Note: the PDK is modified. The flow below ran on IHP SG13G2 with a modified .lib file, in which the cells' delays, pin capacitances and power were randomly rescaled. The results are therefore not those of the original IHP SG13G2. The other PDK files (.lef, .gds, wire RC) are unchanged.

==> config.mk <==
export PLATFORM = ihp-sg13g2
export DESIGN_NAME = rr_stream_arbiter
export DESIGN_NICKNAME = d
export VERILOG_FILES = /design/src/rtl/rr_stream_arbiter.sv
export SDC_FILE = /design/constraint.sdc
export NUM_CORES = 1
export LEC_CHECK = 0
export ABC_CLOCK_PERIOD_IN_PS = 1900
export BUFFER_PORTS_ARGS = -buffer_cell sg13g2_buf_2
export CAP_MARGIN = 20
export CORE_MARGIN = 18
export CORE_UTILIZATION = 50
export DETAILED_ROUTE_END_ITERATION = 12
export LIB_FILES = /design/modified/sg13g2_stdcell_typ_1p20V_25C.lib
export MAX_ROUTING_LAYER = Metal4
export PLACE_DENSITY = 0.75
export SYNTH_ARGS = -nofsm -noshare
export SYNTH_HDL_FRONTEND = slang
export SYNTH_SLANG_ARGS = --single-unit
==> constraint.sdc <==
create_clock -name clk -period 1.9 [get_ports clk]
set_input_delay 0.095 -clock clk [delete_from_list [all_inputs] [get_ports clk]]
set_output_delay 0.095 -clock clk [all_outputs]
set_load 0.03 [all_outputs]
==> src/rtl/rr_stream_arbiter.sv <==
// rr_stream_arbiter: packet-aware round-robin arbiter that merges N
// valid/ready upstream streams into one registered downstream stream.
// A requester keeps the grant from its first beat until its last beat
// transfers. The output stage uses a skid-free load condition
// (ready_b | ~valid_b), so a beat can be accepted on every clock.
module rr_stream_arbiter #(
    parameter  int N   = 4,
    parameter  int L   = 8,
    parameter  int CW  = 16,
    localparam int IDW = $clog2(N)
) (
    input  logic             clk,
    input  logic             rst,
    input  logic [N-1:0]     valid_f,
    input  logic [N*L-1:0]   data_f,
    input  logic [N-1:0]     last_f,
    output logic [N-1:0]     ready_f,
    output logic             valid_b,
    output logic [L-1:0]     data_b,
    output logic             last_b,
    output logic [IDW-1:0]   id_b,
    input  logic             ready_b,
    output logic [CW-1:0]    pkt_cnt
);

    typedef enum logic {IDLE, LOCKED} state_t;

    state_t               state, state_nxt;
    logic [IDW-1:0]       ptr;       // highest-priority requester for the next arbitration
    logic [IDW-1:0]       owner;     // requester holding the grant while LOCKED
    logic [IDW-1:0]       gsel;      // requester currently offered the output
    logic [IDW-1:0]       scan_idx;
    logic                 found;
    logic                 out_rdy;
    logic                 xfer;
    logic                 xfer_last;
    logic [N-1:0][L-1:0]  data_arr;

    assign data_arr = data_f;

    // Output register may load when it is empty or being drained this cycle.
    assign out_rdy = ready_b | ~valid_b;

    // Pick the granted requester: the lock owner, or the first valid one from ptr upward.
    always_comb begin
        found    = 1'b0;
        gsel     = '0;
        scan_idx = '0;
        if (state == LOCKED) begin
            // Owner keeps the grant even while it bubbles; no preemption mid-packet.
            found = 1'b1;
            gsel  = owner;
        end else begin
            for (int k = 0; k < N; k++) begin
                scan_idx = IDW'((int'(ptr) + k) % N);
                if (!found && valid_f[scan_idx]) begin
                    found = 1'b1;
                    gsel  = scan_idx;
                end
            end
        end
    end

    // Reset gates every accept so nothing leaks through while rst is held.
    assign xfer      = ~rst & found & valid_f[gsel] & out_rdy;
    assign xfer_last = xfer & last_f[gsel];

    // One-hot accept toward the granted requester only.
    for (genvar i = 0; i < N; i++) begin : g_lane
        assign ready_f[i] = ~rst & found & (gsel == IDW'(i)) & out_rdy;
    end

    // Next-state logic: lock on a non-final beat, release on the final beat.
    always_comb begin
        state_nxt = state;
        case (state)
            IDLE:    if (xfer && !last_f[gsel]) state_nxt = LOCKED;
            LOCKED:  if (xfer_last)             state_nxt = IDLE;
            default: state_nxt = IDLE;
        endcase
    end

    // State register.
    always_ff @(posedge clk) begin
        if (rst) state <= IDLE;
        else     state <= state_nxt;
    end

    // Arbitration bookkeeping: lock owner, rotate priority and count packets on packet end.
    always_ff @(posedge clk) begin
        if (rst) begin
            ptr     <= '0;
            owner   <= '0;
            pkt_cnt <= '0;
        end else begin
            if (state == IDLE && xfer && !last_f[gsel])
                owner <= gsel;
            if (xfer_last) begin
                // Just-served requester becomes lowest priority.
                ptr     <= (gsel == IDW'(N - 1)) ? '0 : gsel + 1'b1;
                pkt_cnt <= pkt_cnt + 1'b1;
            end
        end
    end

    // Registered output stage: load on transfer, drain when empty-able, hold under backpressure.
    always_ff @(posedge clk) begin
        if (rst) begin
            valid_b <= 1'b0;
            data_b  <= '0;
            last_b  <= 1'b0;
            id_b    <= '0;
        end else if (out_rdy) begin
            if (xfer) begin
                valid_b <= 1'b1;
                data_b  <= data_arr[gsel];
                last_b  <= last_f[gsel];
                id_b    <= gsel;
            end else begin
                valid_b <= 1'b0;
            end
        end
    end

endmodule

==> ihp-sg13g2_excerpts/config.mk <==
# Excerpt of ihp-sg13g2/config.mk
# The design's config.mk overrides what is set with ?=.
export DONT_USE_CELLS += \
sg13g2_lgcp_1 \
sg13g2_sighold \
sg13g2_slgcp_1 \
sg13g2_dfrbp_2
export IO_PLACER_V ?= Metal2
export IO_PLACER_H ?= Metal3
export MIN_ROUTING_LAYER    ?= Metal2
export MAX_ROUTING_LAYER    ?= Metal5
==> ihp-sg13g2_excerpts/tech.lef <==
# Excerpt of ihp-sg13g2/lef/sg13g2_tech.lef
LAYER Metal2
  TYPE ROUTING ;
  DIRECTION VERTICAL ;
  PITCH 0.48 ;
  WIDTH 0.20 ;
END Metal2
LAYER Metal3
  TYPE ROUTING ;
  DIRECTION HORIZONTAL ;
  PITCH 0.42 ;
  WIDTH 0.20 ;
END Metal3
LAYER Metal4
  TYPE ROUTING ;
  DIRECTION VERTICAL ;
  PITCH 0.48 ;
  WIDTH 0.20 ;
END Metal4
LAYER Metal5
  TYPE ROUTING ;
  DIRECTION HORIZONTAL ;
  PITCH 0.42 ;
  WIDTH 0.20 ;
END Metal5
# Excerpt of ihp-sg13g2/lef/sg13g2_stdcell.lef
SITE CoreSite
  CLASS CORE ;
  SIZE 0.48 BY 3.78 ;
END CoreSite
==> ihp-sg13g2_excerpts/setRC.tcl <==
# Excerpt of ihp-sg13g2/setRC.tcl
# Resistance in kohm and capacitance in pF, per um of wire. Final timing uses extracted values instead.
set_layer_rc -layer Metal2 -resistance 2.53519E-03 -capacitance 1.69121E-04
set_layer_rc -layer Metal3 -resistance 1.54329E-03 -capacitance 1.82832E-04
set_layer_rc -layer Metal4 -resistance 6.31424E-04 -capacitance 1.66454E-04
set_layer_rc -layer Metal5 -resistance 6.84051E-04 -capacitance 8.57431E-05
set_wire_rc -signal -resistance 2.07259E-03 -capacitance 1.73072E-04
set_wire_rc -clock -resistance 2.48603E-03 -capacitance 1.44812E-04
==> ihp-sg13g2_excerpts/modified/cells.lib <==
/* modified .lib: these are not the original PDK's values */
/* Excerpt of the modified library that the flow read. Cells: for some kinds of gate, the type with
   the most total area after synthesis of the first run. Some cells of the worst setup path after
   layout of the first run are included. Delay tables are given for some arcs of that path, cut to
   the rows and columns near its slews and loads. Where several tables fit an arc's edges, the
   slowest sets its delay; tables that set no delay on this path are left out. The other tables are
   samples, cut to their first index points. Everything else is left out. */
/* /design/modified/sg13g2_stdcell_typ_1p20V_25C.lib (modified) */
library (sg13g2_stdcell_typ_1p20V_25C) {
  delay_model : table_lookup;
  capacitive_load_unit (1,pf);
  leakage_power_unit : "1pW";
  time_unit : "1ns";
  voltage_unit : "1V";
  nom_voltage : 1.2;
  power_lut_template (POWER_7x7ds1) {
    variable_1 : input_transition_time;
    variable_2 : total_output_net_capacitance;
  }
  lu_table_template (TIMING_DELAY_7x7ds1) {
    variable_1 : input_net_transition;
    variable_2 : total_output_net_capacitance;
  }
  power_lut_template (passive_POWER_7x1ds1) {
    variable_1 : input_transition_time;
  }
  cell (sg13g2_a21oi_1) {
    area : 9.072;
    cell_leakage_power : 223.23;
    pin (Y) {
      direction : "output";
      function : "!((A1*A2)+B1)";
      max_capacitance : 0.3;
    }
    pin (A1) {
      direction : "input";
      capacitance : 0.00340573;
    }
    pin (A2) {
      direction : "input";
      capacitance : 0.00344592;
    }
    pin (B1) {
      direction : "input";
      capacitance : 0.00325247;
    }
  }
  cell (sg13g2_a221oi_1) {
    area : 14.5152;
    pin (Y) {
      direction : "output";
      function : "!((A1*A2)+(B1*B2)+C1)";
      max_capacitance : 0.3;
      timing () {
        related_pin : "A1";
        timing_sense : negative_unate;
        timing_type : combinational;
        when : "(A2 * !B1 * !B2 * !C1)";
        cell_fall (TIMING_DELAY_7x7ds1) {
          index_1 ("0.0186, 0.0966");
          index_2 ("0.001, 0.0234");
          values ( \
            "0.0543899, 0.160485", \
            "0.0926765, 0.205134" \
          );
        }
      }
      timing () {
        related_pin : "A2";
        timing_sense : negative_unate;
        timing_type : combinational;
        when : "(A1 * B1 * !B2 * !C1)";
        cell_rise (TIMING_DELAY_7x7ds1) {
          index_1 ("0.0186, 0.0966, 0.174");
          index_2 ("0.001, 0.0234");
          values ( \
            "0.125738, 0.337376", \
            "0.157821, 0.370791", \
            "0.179617, 0.395615" \
          );
        }
      }
    }
    pin (A1) {
      direction : "input";
      capacitance : 0.0033522;
    }
    pin (A2) {
      direction : "input";
      capacitance : 0.00339279;
    }
    pin (B1) {
      direction : "input";
      capacitance : 0.00330472;
    }
    pin (B2) {
      direction : "input";
      capacitance : 0.00341327;
    }
    pin (C1) {
      direction : "input";
      capacitance : 0.00322717;
    }
  }
  cell (sg13g2_and2_1) {
    area : 9.072;
    cell_leakage_power : 266.963;
    pin (X) {
      direction : "output";
      function : "(A*B)";
      max_capacitance : 0.3;
      timing () {
        related_pin : "A";
        timing_sense : positive_unate;
        timing_type : combinational;
        cell_rise (TIMING_DELAY_7x7ds1) {
          index_1 ("0.0186, 0.0966");
          index_2 ("0.001, 0.0234");
          values ( \
            "0.078894, 0.160748", \
            "0.1172, 0.200212" \
          );
        }
      }
    }
    pin (A) {
      direction : "input";
      capacitance : 0.00302565;
    }
    pin (B) {
      direction : "input";
      capacitance : 0.00301798;
    }
  }
  cell (sg13g2_buf_1) {
    area : 7.2576;
    cell_leakage_power : 151.134;
    pin (X) {
      direction : "output";
      function : "A";
      max_capacitance : 0.3;
    }
    pin (A) {
      direction : "input";
      capacitance : 0.00255763;
    }
  }
  cell (sg13g2_buf_2) {
    area : 9.072;
    pin (X) {
      direction : "output";
      function : "A";
      max_capacitance : 0.6;
      timing () {
        related_pin : "A";
        timing_sense : positive_unate;
        timing_type : combinational;
        cell_rise (TIMING_DELAY_7x7ds1) {
          index_1 ("0.174, 0.3294");
          index_2 ("0.0468, 0.078");
          values ( \
            "0.167578, 0.206107", \
            "0.202151, 0.240053" \
          );
        }
      }
    }
    pin (A) {
      direction : "input";
      capacitance : 0.00295976;
    }
  }
  cell (sg13g2_dfrbpq_1) {
    area : 48.9888;
    cell_leakage_power : 1327.34;
    pin (Q) {
      direction : "output";
      function : "IQ";
      max_capacitance : 0.3;
      timing () {
        related_pin : "CLK";
        timing_sense : non_unate;
        timing_type : rising_edge;
        cell_fall (TIMING_DELAY_7x7ds1) {
          index_1 ("0.0186, 0.0966, 0.174");
          index_2 ("0.001, 0.0234, 0.039");
          values ( \
            "0.146571, 0.198662, 0.231544", \
            "0.182299, 0.23451, 0.267523", \
            "0.206318, 0.258502, 0.291478" \
          );
        }
      }
    }
    pin (CLK) {
      direction : "input";
      capacitance : 0.00271429;
      internal_power () {
        rise_power (passive_POWER_7x1ds1) {
          index_1 ("0.0186, 0.0966, 0.174");
          values ( \
            "0.00894791, 0.00863501, 0.00865639" \
          );
        }
      }
    }
    pin (D) {
      direction : "input";
      capacitance : 0.00139123;
    }
    pin (RESET_B) {
      direction : "input";
      capacitance : 0.00498493;
    }
    ff (IQ,IQN) {
      clear : "RESET_B'";
      clocked_on : "CLK";
      next_state : "D";
    }
  }
  cell (sg13g2_inv_1) {
    area : 5.4432;
    cell_leakage_power : 105.215;
    pin (Y) {
      direction : "output";
      function : "!(A)";
      max_capacitance : 0.3;
      timing () {
        related_pin : "A";
        timing_sense : negative_unate;
        timing_type : combinational;
        cell_rise (TIMING_DELAY_7x7ds1) {
          index_1 ("0.0186, 0.0966");
          index_2 ("0.001, 0.0234, 0.039");
          values ( \
            "0.0150122, 0.0619747, 0.09354", \
            "0.0290784, 0.0929867, 0.12581" \
          );
        }
      }
    }
    pin (A) {
      direction : "input";
      capacitance : 0.00301082;
    }
  }
  cell (sg13g2_mux2_1) {
    area : 18.144;
    pin (X) {
      direction : "output";
      function : "(!S*A0)+(S*A1)";
      max_capacitance : 0.3;
      timing () {
        related_pin : "S";
        timing_sense : negative_unate;
        timing_type : combinational;
        when : "(A0 * !A1)";
        cell_fall (TIMING_DELAY_7x7ds1) {
          index_1 ("0.174, 0.3294");
          index_2 ("0.001, 0.0234");
          values ( \
            "0.179737, 0.241012", \
            "0.208117, 0.26948" \
          );
        }
      }
    }
    pin (A0) {
      direction : "input";
      capacitance : 0.00239127;
    }
    pin (A1) {
      direction : "input";
      capacitance : 0.00248076;
    }
    pin (S) {
      direction : "input";
      capacitance : 0.00434327;
    }
  }
  cell (sg13g2_mux4_1) {
    area : 38.1024;
    cell_leakage_power : 1227.53;
    pin (X) {
      direction : "output";
      function : "(A0*(!S0*!S1))+(A1*(S0*!S1))+(A2*(!S0*S1))+(A3*(S0*S1))";
      max_capacitance : 0.3;
      internal_power () {
        related_pin : "S1";
        rise_power (POWER_7x7ds1) {
          index_1 ("0.0186, 0.0966");
          index_2 ("0.001, 0.0234");
          values ( \
            "0.00617227, 0.00642061", \
            "0.00641579, 0.00671658" \
          );
        }
      }
    }
    pin (A0) {
      direction : "input";
      capacitance : 0.00239286;
    }
    pin (A1) {
      direction : "input";
      capacitance : 0.00237338;
    }
    pin (A2) {
      direction : "input";
      capacitance : 0.0023917;
    }
    pin (A3) {
      direction : "input";
      capacitance : 0.00244482;
    }
    pin (S0) {
      direction : "input";
      capacitance : 0.00709395;
    }
    pin (S1) {
      direction : "input";
      capacitance : 0.00431552;
    }
  }
  cell (sg13g2_nand2_2) {
    area : 10.8864;
    pin (Y) {
      direction : "output";
      function : "!(A*B)";
      max_capacitance : 0.6;
      timing () {
        related_pin : "A";
        timing_sense : negative_unate;
        timing_type : combinational;
        cell_fall (TIMING_DELAY_7x7ds1) {
          index_1 ("0.0186, 0.0966, 0.174");
          index_2 ("0.001, 0.0468");
          values ( \
            "0.0199865, 0.0925106", \
            "0.0350382, 0.122317", \
            "0.0435308, 0.148207" \
          );
        }
      }
    }
    pin (A) {
      direction : "input";
      capacitance : 0.00615078;
    }
    pin (B) {
      direction : "input";
      capacitance : 0.00628444;
    }
  }
  cell (sg13g2_nand3_1) {
    area : 9.072;
    cell_leakage_power : 139.496;
    pin (Y) {
      direction : "output";
      function : "!(A*B*C)";
      max_capacitance : 0.3;
    }
    pin (A) {
      direction : "input";
      capacitance : 0.00316775;
    }
    pin (B) {
      direction : "input";
      capacitance : 0.00331044;
    }
    pin (C) {
      direction : "input";
      capacitance : 0.00327709;
    }
  }
  cell (sg13g2_nor2_1) {
    area : 7.2576;
    cell_leakage_power : 234.674;
    pin (Y) {
      direction : "output";
      function : "!(A+B)";
      max_capacitance : 0.3;
      timing () {
        related_pin : "A";
        timing_sense : negative_unate;
        timing_type : combinational;
        cell_rise (TIMING_DELAY_7x7ds1) {
          index_1 ("0.0186, 0.0966");
          index_2 ("0.001, 0.0234, 0.039");
          values ( \
            "0.030622, 0.126229, 0.191768", \
            "0.0478957, 0.148949, 0.214708" \
          );
        }
      }
      internal_power () {
        related_pin : "B";
        rise_power (POWER_7x7ds1) {
          index_1 ("0.0186, 0.0966, 0.174");
          index_2 ("0.001, 0.0234, 0.039");
          values ( \
            "0.00163174, 0.00193694, 0.00193878", \
            "0.00157081, 0.00175191, 0.00177786", \
            "0.00168337, 0.00173576, 0.00174966" \
          );
        }
      }
    }
    pin (A) {
      direction : "input";
      capacitance : 0.00328393;
    }
    pin (B) {
      direction : "input";
      capacitance : 0.00315258;
    }
  }
  cell (sg13g2_o21ai_1) {
    area : 9.072;
    cell_leakage_power : 267.21;
    pin (Y) {
      direction : "output";
      function : "!((A1+A2)*B1)";
      max_capacitance : 0.3;
      timing () {
        related_pin : "A1";
        timing_sense : negative_unate;
        timing_type : combinational;
        cell_rise (TIMING_DELAY_7x7ds1) {
          index_1 ("0.0186, 0.0966");
          index_2 ("0.001, 0.0234");
          values ( \
            "0.0748625, 0.250462", \
            "0.10679, 0.286756" \
          );
        }
      }
    }
    pin (A1) {
      direction : "input";
      capacitance : 0.00306811;
    }
    pin (A2) {
      direction : "input";
      capacitance : 0.00303995;
    }
    pin (B1) {
      direction : "input";
      capacitance : 0.00292076;
    }
  }
  cell (sg13g2_or2_1) {
    area : 9.072;
    cell_leakage_power : 232.088;
    pin (X) {
      direction : "output";
      function : "(A+B)";
      max_capacitance : 0.3;
      timing () {
        related_pin : "A";
        timing_sense : positive_unate;
        timing_type : combinational;
        cell_rise (TIMING_DELAY_7x7ds1) {
          index_1 ("0.0186, 0.0966, 0.174");
          index_2 ("0.001, 0.0234");
          values ( \
            "0.0614397, 0.133352", \
            "0.101948, 0.174431", \
            "0.128072, 0.201502" \
          );
        }
      }
    }
    pin (A) {
      direction : "input";
      capacitance : 0.00190094;
    }
    pin (B) {
      direction : "input";
      capacitance : 0.00176878;
    }
  }
  cell (sg13g2_tiehi) {
    area : 7.2576;
    cell_leakage_power : 83.6152;
    pin (L_HI) {
      direction : "output";
      function : "1";
    }
  }
  cell (sg13g2_xnor2_1) {
    area : 14.5152;
    cell_leakage_power : 446.016;
    pin (Y) {
      direction : "output";
      function : "!(A^B)";
      max_capacitance : 0.3;
      timing () {
        related_pin : "A";
        timing_sense : non_unate;
        timing_type : combinational;
        cell_rise (TIMING_DELAY_7x7ds1) {
          index_1 ("0.0186, 0.0966");
          index_2 ("0.001, 0.0234, 0.039");
          values ( \
            "0.0674512, 0.231155, 0.34267", \
            "0.101603, 0.271043, 0.38301" \
          );
        }
      }
    }
    pin (A) {
      direction : "input";
      capacitance : 0.00550935;
    }
    pin (B) {
      direction : "input";
      capacitance : 0.00498654;
    }
  }
}
Results with the modified .lib:
# == The excerpt's cells in the synthesized netlist of the first run ==
# synth_cell_usage
cell_type,count,area_um2
dfrbpq_1,33,1616.6
mux4_1,9,342.9
mux2_1,18,326.6
nor2_1,25,181.4
a21oi_1,19,172.4
nand3_1,19,172.4
o21ai_1,13,117.9
a221oi_1,5,72.6
and2_1,8,72.6
buf_1,10,72.6
inv_1,13,70.8
xnor2_1,2,29.0
buf_2,2,18.1
nand2_2,1,10.9
or2_1,1,9.1
tiehi,1,7.3
other types (16),65,725.7
all cells,244,4018.8

# == Slew, load and delay along the final worst setup path of the first run ==
# Loads are pin plus wire capacitance. Wire resistance can move a delay away from a plain table lookup.
# layout_launch
path_type,reg2reg
launch_clk_at_ns,0.1970
# layout_arcs
cell_type,pins,edges,wire_delay_in_ns,in_slew_ns,fanout,load_cap_pF,arc_delay_ns
dfrbpq_1,CLK to Q,rise to fall,0.0000,0.0381,4,0.0168,0.1922
inv_1,A to Y,fall to rise,0.0002,0.0566,3,0.0140,0.0540
a221oi_1,A1 to Y,rise to fall,0.0001,0.0507,2,0.0086,0.1070
a221oi_1,A2 to Y,fall to rise,0.0001,0.1029,1,0.0034,0.1825
buf_1,A to X,rise to rise,0.0000,0.1192,8,0.0476,0.1958
buf_2,A to X,rise to rise,0.0008,0.1748,6,0.0500,0.1710
nand2_2,A to Y,rise to fall,0.0004,0.0964,4,0.0202,0.0714
a21o_1,B1 to X,fall to fall,0.0002,0.0621,6,0.0250,0.1872
a221oi_1,A2 to Y,fall to rise,0.0001,0.0948,2,0.0118,0.2593
mux2_1,S to X,rise to fall,0.0001,0.2196,1,0.0023,0.1916
# layout_path_end
t_arrival_ns,1.8111
required_time_ns,1.9898
setup_slack_ns,0.1787

Results with the modified .lib:
==> results.yml, run 1 <==
placement:
  hpwl_um: 6630
  dpl_worst_slack_ns: 0.148
  io_buffers: 74
  place_congestion: 0.652
  placed_cells: 353
run_status:
  outcome: "completed"
timing:
  finalCritPeriodShare_pct: 90.6
  finalMaxSlewViolations: 0
  rsz0062_at_grt: "false"
  setup_ws_ns: 0.179
  fin_skew_ns: 0.00367
  final.setup.tns_ns: 0
  finalHoldViolations: 0
  fin_crit_ns: 1.72
  relSlewSlack_pct: 89.3
  max_freq_mhz: 581
  worst_hold_slack_ns: 0.0909
  drv_fanout: 0
  worst_pin_slew_ns: 0.268
  finalSetupViolCount: 0
synth:
  synthCells: 244
  postSynthRegisterBits: 33
  synth.avg_cell_area_um2: 16.5
  synthTopCellsByArea: "dfrbpq_1, mux4_1, mux2_1"
  ys.flop_type: "dfrbpq_1"
  netlist-cell-type-count: 32
  synth_top_area_share_pct: 40.2
  ys_seq_area_share_pct: 40.2
  synth.largest_area_cell: "dfrbpq_1"
  ys_warn_count: 1
  syn_area_um2: 4020
finish:
  area_growth_pct: 26.9
  num_antenna_cells: 0
  multi_input_area_um2: 2170
  nNetsFinal: 407
  finish.utilization_pct: 65.7
  drive_gt1_share_pct: 26.8
  seq_area_um2: 1620
  fill_cells: 387
  final_cells: 369
die:
  taps: 0
  dieArea_um2: 15800
  die_x_um: 126
  coreArea_um2: 7760
  die_y_um: 126
  start_util_pct: 51.8
  ios: 75
  placementRows: 23
cts:
  root_buffer: "buf_4"
  clkTransAtPathRegs_ns: 0.04
  clock-sinks: 33
  numCtsBuffers: 9
  ctsResizeCount: 0
  cts_setup_buffers: 0
  tritoncts: "built"
  ctsLongestPathBuffers: 2
  clock_latency_ns: 0.20
  holdBufCountCts: 0
  h-tree-depth: 3
drt:
  wl_per_cell_um: 22.4
  num_vias: 2067
  metal2_length_um: 4620
  routed_wl_um: 8250
  final_antenna_net_count: 0
  drtIter0Drc: 170
  drt_pre_antenna_iters: 4
  wl_metal4_um: 118
  vias_per_cell: 5.60
  dr_wl_metal3_um: 3520
  drc: 0
global_routing:
  track_usage_pct: 10.4
  antenna_found_initial: 0
  globalRoute.totalOverflow: 0
  grt_pass1_wl_um: 13100
  grt_pass1_vias: 2128
  grt_max_degree: 9
setup_path:
  r2r_cells: 9
  cp_max_fo: 8
  cpPeakStageDelay_ns: 0.26
  reg2reg_slack_ns: 0.18
  crit_chain: "inv_1, a221oi_1, a221oi_1, buf_1, buf_2, nand2_2, a21o_1, a221oi_1, mux2_1"
  crit_slowest_cell: "a221oi_1"
  worst-path-buf-inv: 3
  cp-end-kind: "register"
  worstSetupPathType: "reg2reg"
  worstPathArrival_ns: 1.81
  critPathTopFamily: "compound AO/OA/AOI/OAI gates"
  worst_r2r_endpoint: "owner[1]$_SDFFE_PP0P_"
  cp-start-kind: "register"
  worstPathRequired_ns: 1.99
  r2r_start: "ptr[0]$_SDFFE_PP0P_"
  crit_top_cell: "a221oi_1"
flow_run:
  maxCapViolCount: 0
hold_path:
  hold_depth: 4
  worstHoldStart: "ready_b"
  min_path_type: "in2reg"
  min_to: "valid_b$_SDFFE_PP0P_"
power_and_ir_drop:
  cellPowerDensity_nw_per_um2: 386
  p_leak_nw: 321
  ir_drop_uv: 6610
[layer usage]
metal   track usage [%]  up-vias  share of wire [%]
Metal1                -     1122                  -
Metal2             20.1      915                 56
Metal3             10.9       30                 43
Metal4                0        0                1.4
Metal5                -        -                  0
[through the flow]
step,power [W],area (µm²)
after global placement,0.00146,4910
final,0.00197,5100
after global routing,0.00206,5100
after detailed placement,0.00146,4910
after floorplan,0.00132,4250
after CTS,0.00198,5100
[layout by cell type (no fill, tap or decap)]
cell type / count
inv_1: 13
buf_1: 17
nor2b_1: 10
nand4_1: 7
or2_1: 1
buf_2: 83
nand3b_1: 4
nor4_1: 1
a21oi_2: 2
nand2b_1: 4
tiehi: 33
nand2b_2: 1
nand3_1: 19
buf_4: 9
a21o_1: 9
xnor2_1: 2
nand2_2: 1
and4_1: 3
a221oi_1: 5
mux2_1: 18
nand2_1: 10
nor2_1: 25
dfrbpq_1: 33
a21oi_1: 19
nor2b_2: 1
o21ai_1: 13
mux2_2: 2
and2_1: 8
mux4_1: 9
nor3_1: 5
a22oi_1: 2
[state kept, by name, indices dropped and copies added (netlist names)]
register  count
state         1
last_b        1
ptr           2
owner         2
pkt_cnt      16
data_b        8
id_b          2
valid_b       1
[worst reg2reg max path, delay by kind of cell (launching register included)]
family / cells / stage delay, ns
flops: 1 / 0.19
buf+inv: 3 / 0.42
simple gates: 1 / 0.07
mux: 1 / 0.19
compound gates: 4 / 0.74
[worst max-delay path by stage]
stage / start / end / depth (start not counted)
floorplan: pkt_cnt[2]$_SDFFE_PP0P_ / pkt_cnt[15]$_SDFFE_PP0P_ / 8
global route: ptr[0]$_SDFFE_PP0P_ / owner[0]$_SDFFE_PP0P_ / 9
finish: ptr[0]$_SDFFE_PP0P_ / owner[1]$_SDFFE_PP0P_ / 9
CTS: ptr[0]$_SDFFE_PP0P_ / owner[0]$_SDFFE_PP0P_ / 9
global placement: valid_f[2] / owner[1]$_SDFFE_PP0P_ / 10
detailed placement: valid_f[2] / owner[1]$_SDFFE_PP0P_ / 10
[cell usage after synthesis (all sizes together) (5+ instances only)]
| cell | n |
|---|---|
| mux2 | 20 |
| nand2 | 11 |
| nor2 | 25 |
| a21o | 9 |
| mux4 | 9 |
| a21oi | 21 |
| a221oi | 5 |
| nor2b | 11 |
| nor3 | 5 |
| inv | 13 |
| and2 | 8 |
| dfrbpq | 33 |
| nand2b | 5 |
| nand3 | 19 |
| nand4 | 7 |
| o21ai | 13 |
| buf | 16 |
[power by group]
group	internal (W)	switching (W)
combinational	0.000295	0.000309
sequential	0.000827	0.0000265
clock	0.000327	0.000183
[area by class of cell]
type	count	share of cell area [%]
multi-input combinational	181	42.5
tie	33	4.70
timing repair buffer	93	15.9
inverter	13	1.39
clock buffer	16	3.81
sequential	33	31.7
[cells by family after synthesis]
group,share of synthesized area (%)
AOI/OAI and AO/OA,13.1
xor gates and xnor gates,0.722
buffers and inverters,5.69
DFF,40.2
muxes,17.7
other,0.181
and+or+nand+nor,22.4
No activity file was read; power rests on OpenSTA's default activity.
==> inputs of run 2 (changes only) <==
GPL_TIMING_DRIVEN = 0   (was unset)
Results with the modified .lib:
==> run 2 against run 1 <==
Register-to-register slack got worse by 0.07 ns; first-iteration DRC count decreased by 18%; fmax decreased by 3.8%; count of clock-buffer cells in the layout unchanged; critical path type unchanged.
==> results.yml, run 2 (synthesized netlist as in run 1, its figures left out) <==
setup_path:
  cp-start-kind: "register"
  r2r_cells: 9
  worstPathArrival_ns: 1.87
  worst_r2r_endpoint: "pkt_cnt[9]$_SDFFE_PP0P_"
  cp-end-kind: "register"
  worstSetupPathType: "reg2reg"
  worstPathRequired_ns: 1.98
  reg2reg_slack_ns: 0.11
  cp_max_fo: 8
  r2r_start: "ptr[1]$_SDFFE_PP0P_"
  cp-startpoint: "ptr[1]$_SDFFE_PP0P_"
cts:
  root_buffer: "buf_4"
  ctsLongestPathBuffers: 2
  clock_latency_ns: 0.19
  numCtsBuffers: 9
  clkTransAtPathRegs_ns: 0.04
  tritoncts: "built"
  cts_setup_buffers: 0
  clock-sinks: 33
  h-tree-depth: 3
timing:
  fin_skew_ns: 0.00429
  finalCritPeriodShare_pct: 94.1
  relSlewSlack_pct: 87.7
  max_freq_mhz: 559
  finalSetupViolCount: 0
  worst_pin_slew_ns: 0.307
  finalMaxSlewViolations: 0
  fin_crit_ns: 1.79
  rsz0062_at_grt: "false"
  finalHoldViolations: 0
  setup_ws_ns: 0.111
  drv_fanout: 0
  final.setup.tns_ns: 0
drt:
  drtIter0Drc: 140
  wl_metal4_um: 466
  drc: 0
  num_vias: 2159
  wl_per_cell_um: 24.9
  vias_per_cell: 5.70
  drt_pre_antenna_iters: 4
  dr_wl_metal3_um: 3870
  routed_wl_um: 9440
  final_antenna_net_count: 0
  metal2_length_um: 5100
global_routing:
  top_usage_layer: "Metal2"
  grt_util_metal4_pct: 0.456
  track_usage_pct: 11.9
  globalRoutemetal3Util_pct: 12.3
  antenna_found_initial: 0
  globalRoute.totalOverflow: 0
  grt_pass1_wl_um: 14800
  grt_pass1_vias: 2273
  grt_max_degree: 9
  grt_util_metal2_pct: 22.7
placement:
  hpwl_um: 7720
  place_congestion: 0.653
  io_buffers: 73
  dpl_worst_slack_ns: 0.0979
power_and_ir_drop:
  p_clk_share_pct: 24.8
  power.switching_fraction_pct: 26.7
  p_int_w: 0.00149
  ir_drop_uv: 3020
  combPwrFrac_pct: 33.2
  p_sw_w: 0.000543
  p_leak_nw: 301
  cellPowerDensity_nw_per_um2: 391
  seqPwrFrac_pct: 42.0
finish:
  largest_register: "pkt_cnt"
  nNetsFinal: 417
  reg_top3: "pkt_cnt (16), data_b (8)"
  layout_commonest_cell: "buf_2"
  final_cell_mix: "buf_2, dfrbpq_1, tiehi"
  largest_reg_flops: 16
  fill_cells: 413
  num_antenna_cells: 0
  area_growth_pct: 29.7
  drive_gt1_share_pct: 27.4
die:
  taps: 0
  coreArea_um2: 7760
  start_util_pct: 51.8
  die_y_um: 126
  ios: 75
  dieArea_um2: 15800
  die_x_um: 126
  placementRows: 23
run_status:
  outcome: "completed"
flow_run:
  maxCapViolCount: 0
hold_path:
  hold_depth: 4
  min_to: "valid_b$_SDFFE_PP0P_"
  worstHoldStart: "ready_b"
  min_path_type: "in2reg"
## run 2: area by class of cell
class | instances | area, µm² | area share (%)
multi-input cells | 181 | 2170 | 41.6
flip-flops and latches | 33 | 1620 | 31.0
repair buffers | 87 | 767 | 14.7
tie cells | 33 | 240 | 4.59
clock buffers | 16 | 194 | 3.72
plain buffers | 16 | 158 | 3.03
inverters | 13 | 70.8 | 1.36
## run 2: how the worst max path moves through the flow
stage | to | slack, ns | cells after the start
floorplan | pkt_cnt[15]$_SDFFE_PP0P_ | 0.44 | 8
global placement | pkt_cnt[15]$_SDFFE_PP0P_ | 0.33 | 8
detailed placement | pkt_cnt[9]$_SDFFE_PP0P_ | 0.1 | 10
CTS | ready_f[0] | 0.05 | 10
global route | pkt_cnt[9]$_SDFFE_PP0P_ | 0.0005 | 9
finish | pkt_cnt[9]$_SDFFE_PP0P_ | 0.11 | 9
## run 2: through the flow
step           std cells  hold slack, ns  util, %  area (µm²)  power, W
6_report             379           0.126     67.2        5210   0.00204
5_1_grt              379           0.134     67.2        5210   0.00213
4_1_cts              379           0.114     67.1        5210   0.00205
3_5_place_dp         363           0.275     64.6        5020   0.00153
3_3_place_gp         349           0.268     63.3        4910   0.00149
2_1_floorplan        276           0.233        -        4250   0.00132
## run 2: routing by layer
metal   vias up  part of all wire, %
Metal4        0                  4.9
Metal3       68                   41
Metal5        -                    0
Metal2      947                   54
Metal1     1144                    -
## run 2: worst max-delay path, cell delays in order, from the launching register on
cell and delay, ns:
dfrbpq_1 0.23, nand2_1 0.06, a221oi_1 0.10, a221oi_1 0.20, buf_4 0.14, buf_4 0.09, buf_1 0.26, mux4_1 0.35
nor3_1 0.10, mux2_1 0.16
## run 2: power groups by stage
stage | clock network, W | registers (W) | logic, W
floorplan | 0 | 0.000897 | 0.000424
global placement | 0 | 0.000861 | 0.000626
detailed placement | 0 | 0.000864 | 0.000669
CTS | 0.000520 | 0.000856 | 0.000672
global route | 0.000550 | 0.000860 | 0.000723
finish | 0.000504 | 0.000856 | 0.000676
## run 2: what timing repair did
| action | in CTS | in global routing |
|---|---|---|
| resized for setup | 0 | 2 |
| setup endpoints to repair | 0 | 4 |
| endpoints found under the hold margin | 0 | 0 |
| hold buffers | 0 | 0 |
==> inputs of run 3 (changes only) <==
ABC_CLOCK_PERIOD_IN_PS = 1500   (was 1900)
CORE_UTILIZATION = 48   (was 50)
clock period = 1.5 ns   (was 1.9 ns; I/O delays follow)
Results with the modified .lib:
==> run 3 against run 2 <==
Power increased by 39%; global-route usage down 0.34 points; die area is 3.0% higher; critical path type unchanged; largest cell class unchanged.
==> results.yml, run 3 (synthesized netlist as in run 1, its figures left out) <==
drt:
  num_vias: 2280
  vias_per_cell: 5.62
  drc: 0
  dr_wl_metal3_um: 4030
  wl_per_cell_um: 24.6
  drtIter0Drc: 144
  metal2_length_um: 5630
  wl_metal4_um: 306
  drt_pre_antenna_iters: 4
  final_antenna_net_count: 0
  routed_wl_um: 9970
timing:
  relSlewSlack_pct: 92.0
  fin_skew_ns: 0.00481
  finalSetupViolCount: 0
  finalMaxSlewViolations: 0
  setup_ws_ns: 0.00879
  rsz0062_at_grt: "true"
  finalCritPeriodShare_pct: 99.4
  finalHoldViolations: 0
  fin_crit_ns: 1.49
  worst_hold_slack_ns: 0.0887
  drv_fanout: 0
  worst_pin_slew_ns: 0.201
  max_freq_mhz: 671
hold_path:
  worstHoldStart: "ready_b"
  min_path_type: "in2reg"
die:
  die_x_um: 128
  taps: 0
  placementRows: 23
  dieArea_um2: 16300
  coreArea_um2: 7930
  die_y_um: 128
  ios: 75
  start_util_pct: 50.7
setup_path:
  cpPeakStageDelay_ns: 0.29
  critPathTopFamily: "multiplexers"
  cp-end-kind: "register"
  cp_max_fo: 8
  r2r_start: "ptr[0]$_SDFFE_PP0P_"
  worstPathArrival_ns: 1.58
  cp-startpoint: "ptr[0]$_SDFFE_PP0P_"
  worstSetupPathType: "reg2reg"
  crit_slowest_cell: "mux4_1"
  crit_chain: "inv_2, a221oi_1, a221oi_1, buf_4, buf_4, buf_8, mux4_1, nor3_2, mux2_1"
  worst-path-buf-inv: 4
  cp-start-kind: "register"
  worstPathRequired_ns: 1.59
global_routing:
  grt_pass1_wl_um: 14800
  antenna_found_initial: 0
  track_usage_pct: 11.5
  globalRoute.totalOverflow: 0
  grt_max_degree: 9
  grt_pass1_vias: 2204
finish:
  largest_reg_flops: 16
  largest_register: "pkt_cnt"
  layout_commonest_cell: "buf_2"
  num_antenna_cells: 0
  nNetsFinal: 444
  drive_gt1_share_pct: 34.2
  final_cell_mix: "buf_2, tiehi, buf_1"
  final_area_um2: 5680
  reg_top3: "pkt_cnt (16), data_b (8)"
  area_growth_pct: 41.4
  finish.utilization_pct: 71.6
run_status:
  outcome: "completed"
placement:
  hpwl_um: 7710
  io_buffers: 73
  dpl_worst_slack_ns: -0.293
  place_congestion: 0.690
  post_dp_cell_area_um2: 5020
cts:
  clkTransAtPathRegs_ns: 0.04
  clock-sinks: 33
  tritoncts: "built"
  h-tree-depth: 3
  numCtsBuffers: 9
  root_buffer: "buf_4"
  ctsLongestPathBuffers: 2
  clock_latency_ns: 0.19
  holdBufCountCts: 0
flow_run:
  maxCapViolCount: 0
power_and_ir_drop:
  ir_drop_uv: 6010
  p_leak_nw: 301
  cellPowerDensity_nw_per_um2: 499
[run 3: cell count changes in the layout (fill, tap and decap cells not counted), sizes merged]
cell / previous run / this run
buf: 119 / 146
[run 3: timing repair]
action                     CTS  global route
setup buffers               10            18
setup endpoints to repair   30            30
resized for setup           20            32
pin swaps                    9            17
hold endpoints to repair     0             0
[run 3: final timing paths]
check	slack, ns	endpoint	cells after the start
worst min-delay path	0.09	valid_b$_SDFFE_PP0P_	4
worst max-delay path	0.009	pkt_cnt[9]$_SDFFE_PP0P_	9
worst min register to register	0.28	data_b[7]$_SDFFE_PP0P_	2
worst max register to register	0.009	pkt_cnt[9]$_SDFFE_PP0P_	9
[run 3: cell type report]
class	instances	area (µm²)
plain buffers	15	207
tie cells	33	240
repair buffers	115	1130
inverters	13	74.4
flip-flops and latches	33	1630
multi-input cells	181	2210
clock buffers	16	194
fillers	366	2250
[run 3: report_power, final]
| part | switching [W] | internal (W) |
|---|---|---|
| Combinational | 0.000481 | 0.000633 |
| Sequential | 0.0000315 | 0.00105 |
| Clock | 0.000224 | 0.000413 |
[run 3: through the flow]
step / total power [W] / instances / setup TNS [ns]
6_report: 0.00283 / 406 / 0
5_1_grt: 0.00296 / 406 / -0.827
4_1_cts: 0.00266 / 389 / 0
3_5_place_dp: 0.00194 / 363 / -4.01
3_3_place_gp: 0.00189 / 349 / -0.354
2_1_floorplan: 0.00167 / 276 / 0
[run 3: routing by layer]
| metal | GRT usage, % | share of wire, % |
|---|---|---|
| Metal5 | - | 0 |
| Metal2 | 21.6 | 56 |
| Metal4 | 0.176 | 3.1 |
| Metal3 | 12.5 | 40 |
[run 3: worst reg2reg max path, delay by kind of cell, from the launching register on]
family | cells | stage delay (ns)
AO/OA/AOI/OAI | 2 | 0.30
AND/OR/NAND/NOR | 1 | 0.09
buffers and inverters | 4 | 0.36
flip-flops | 1 | 0.19
multiplexers | 2 | 0.45
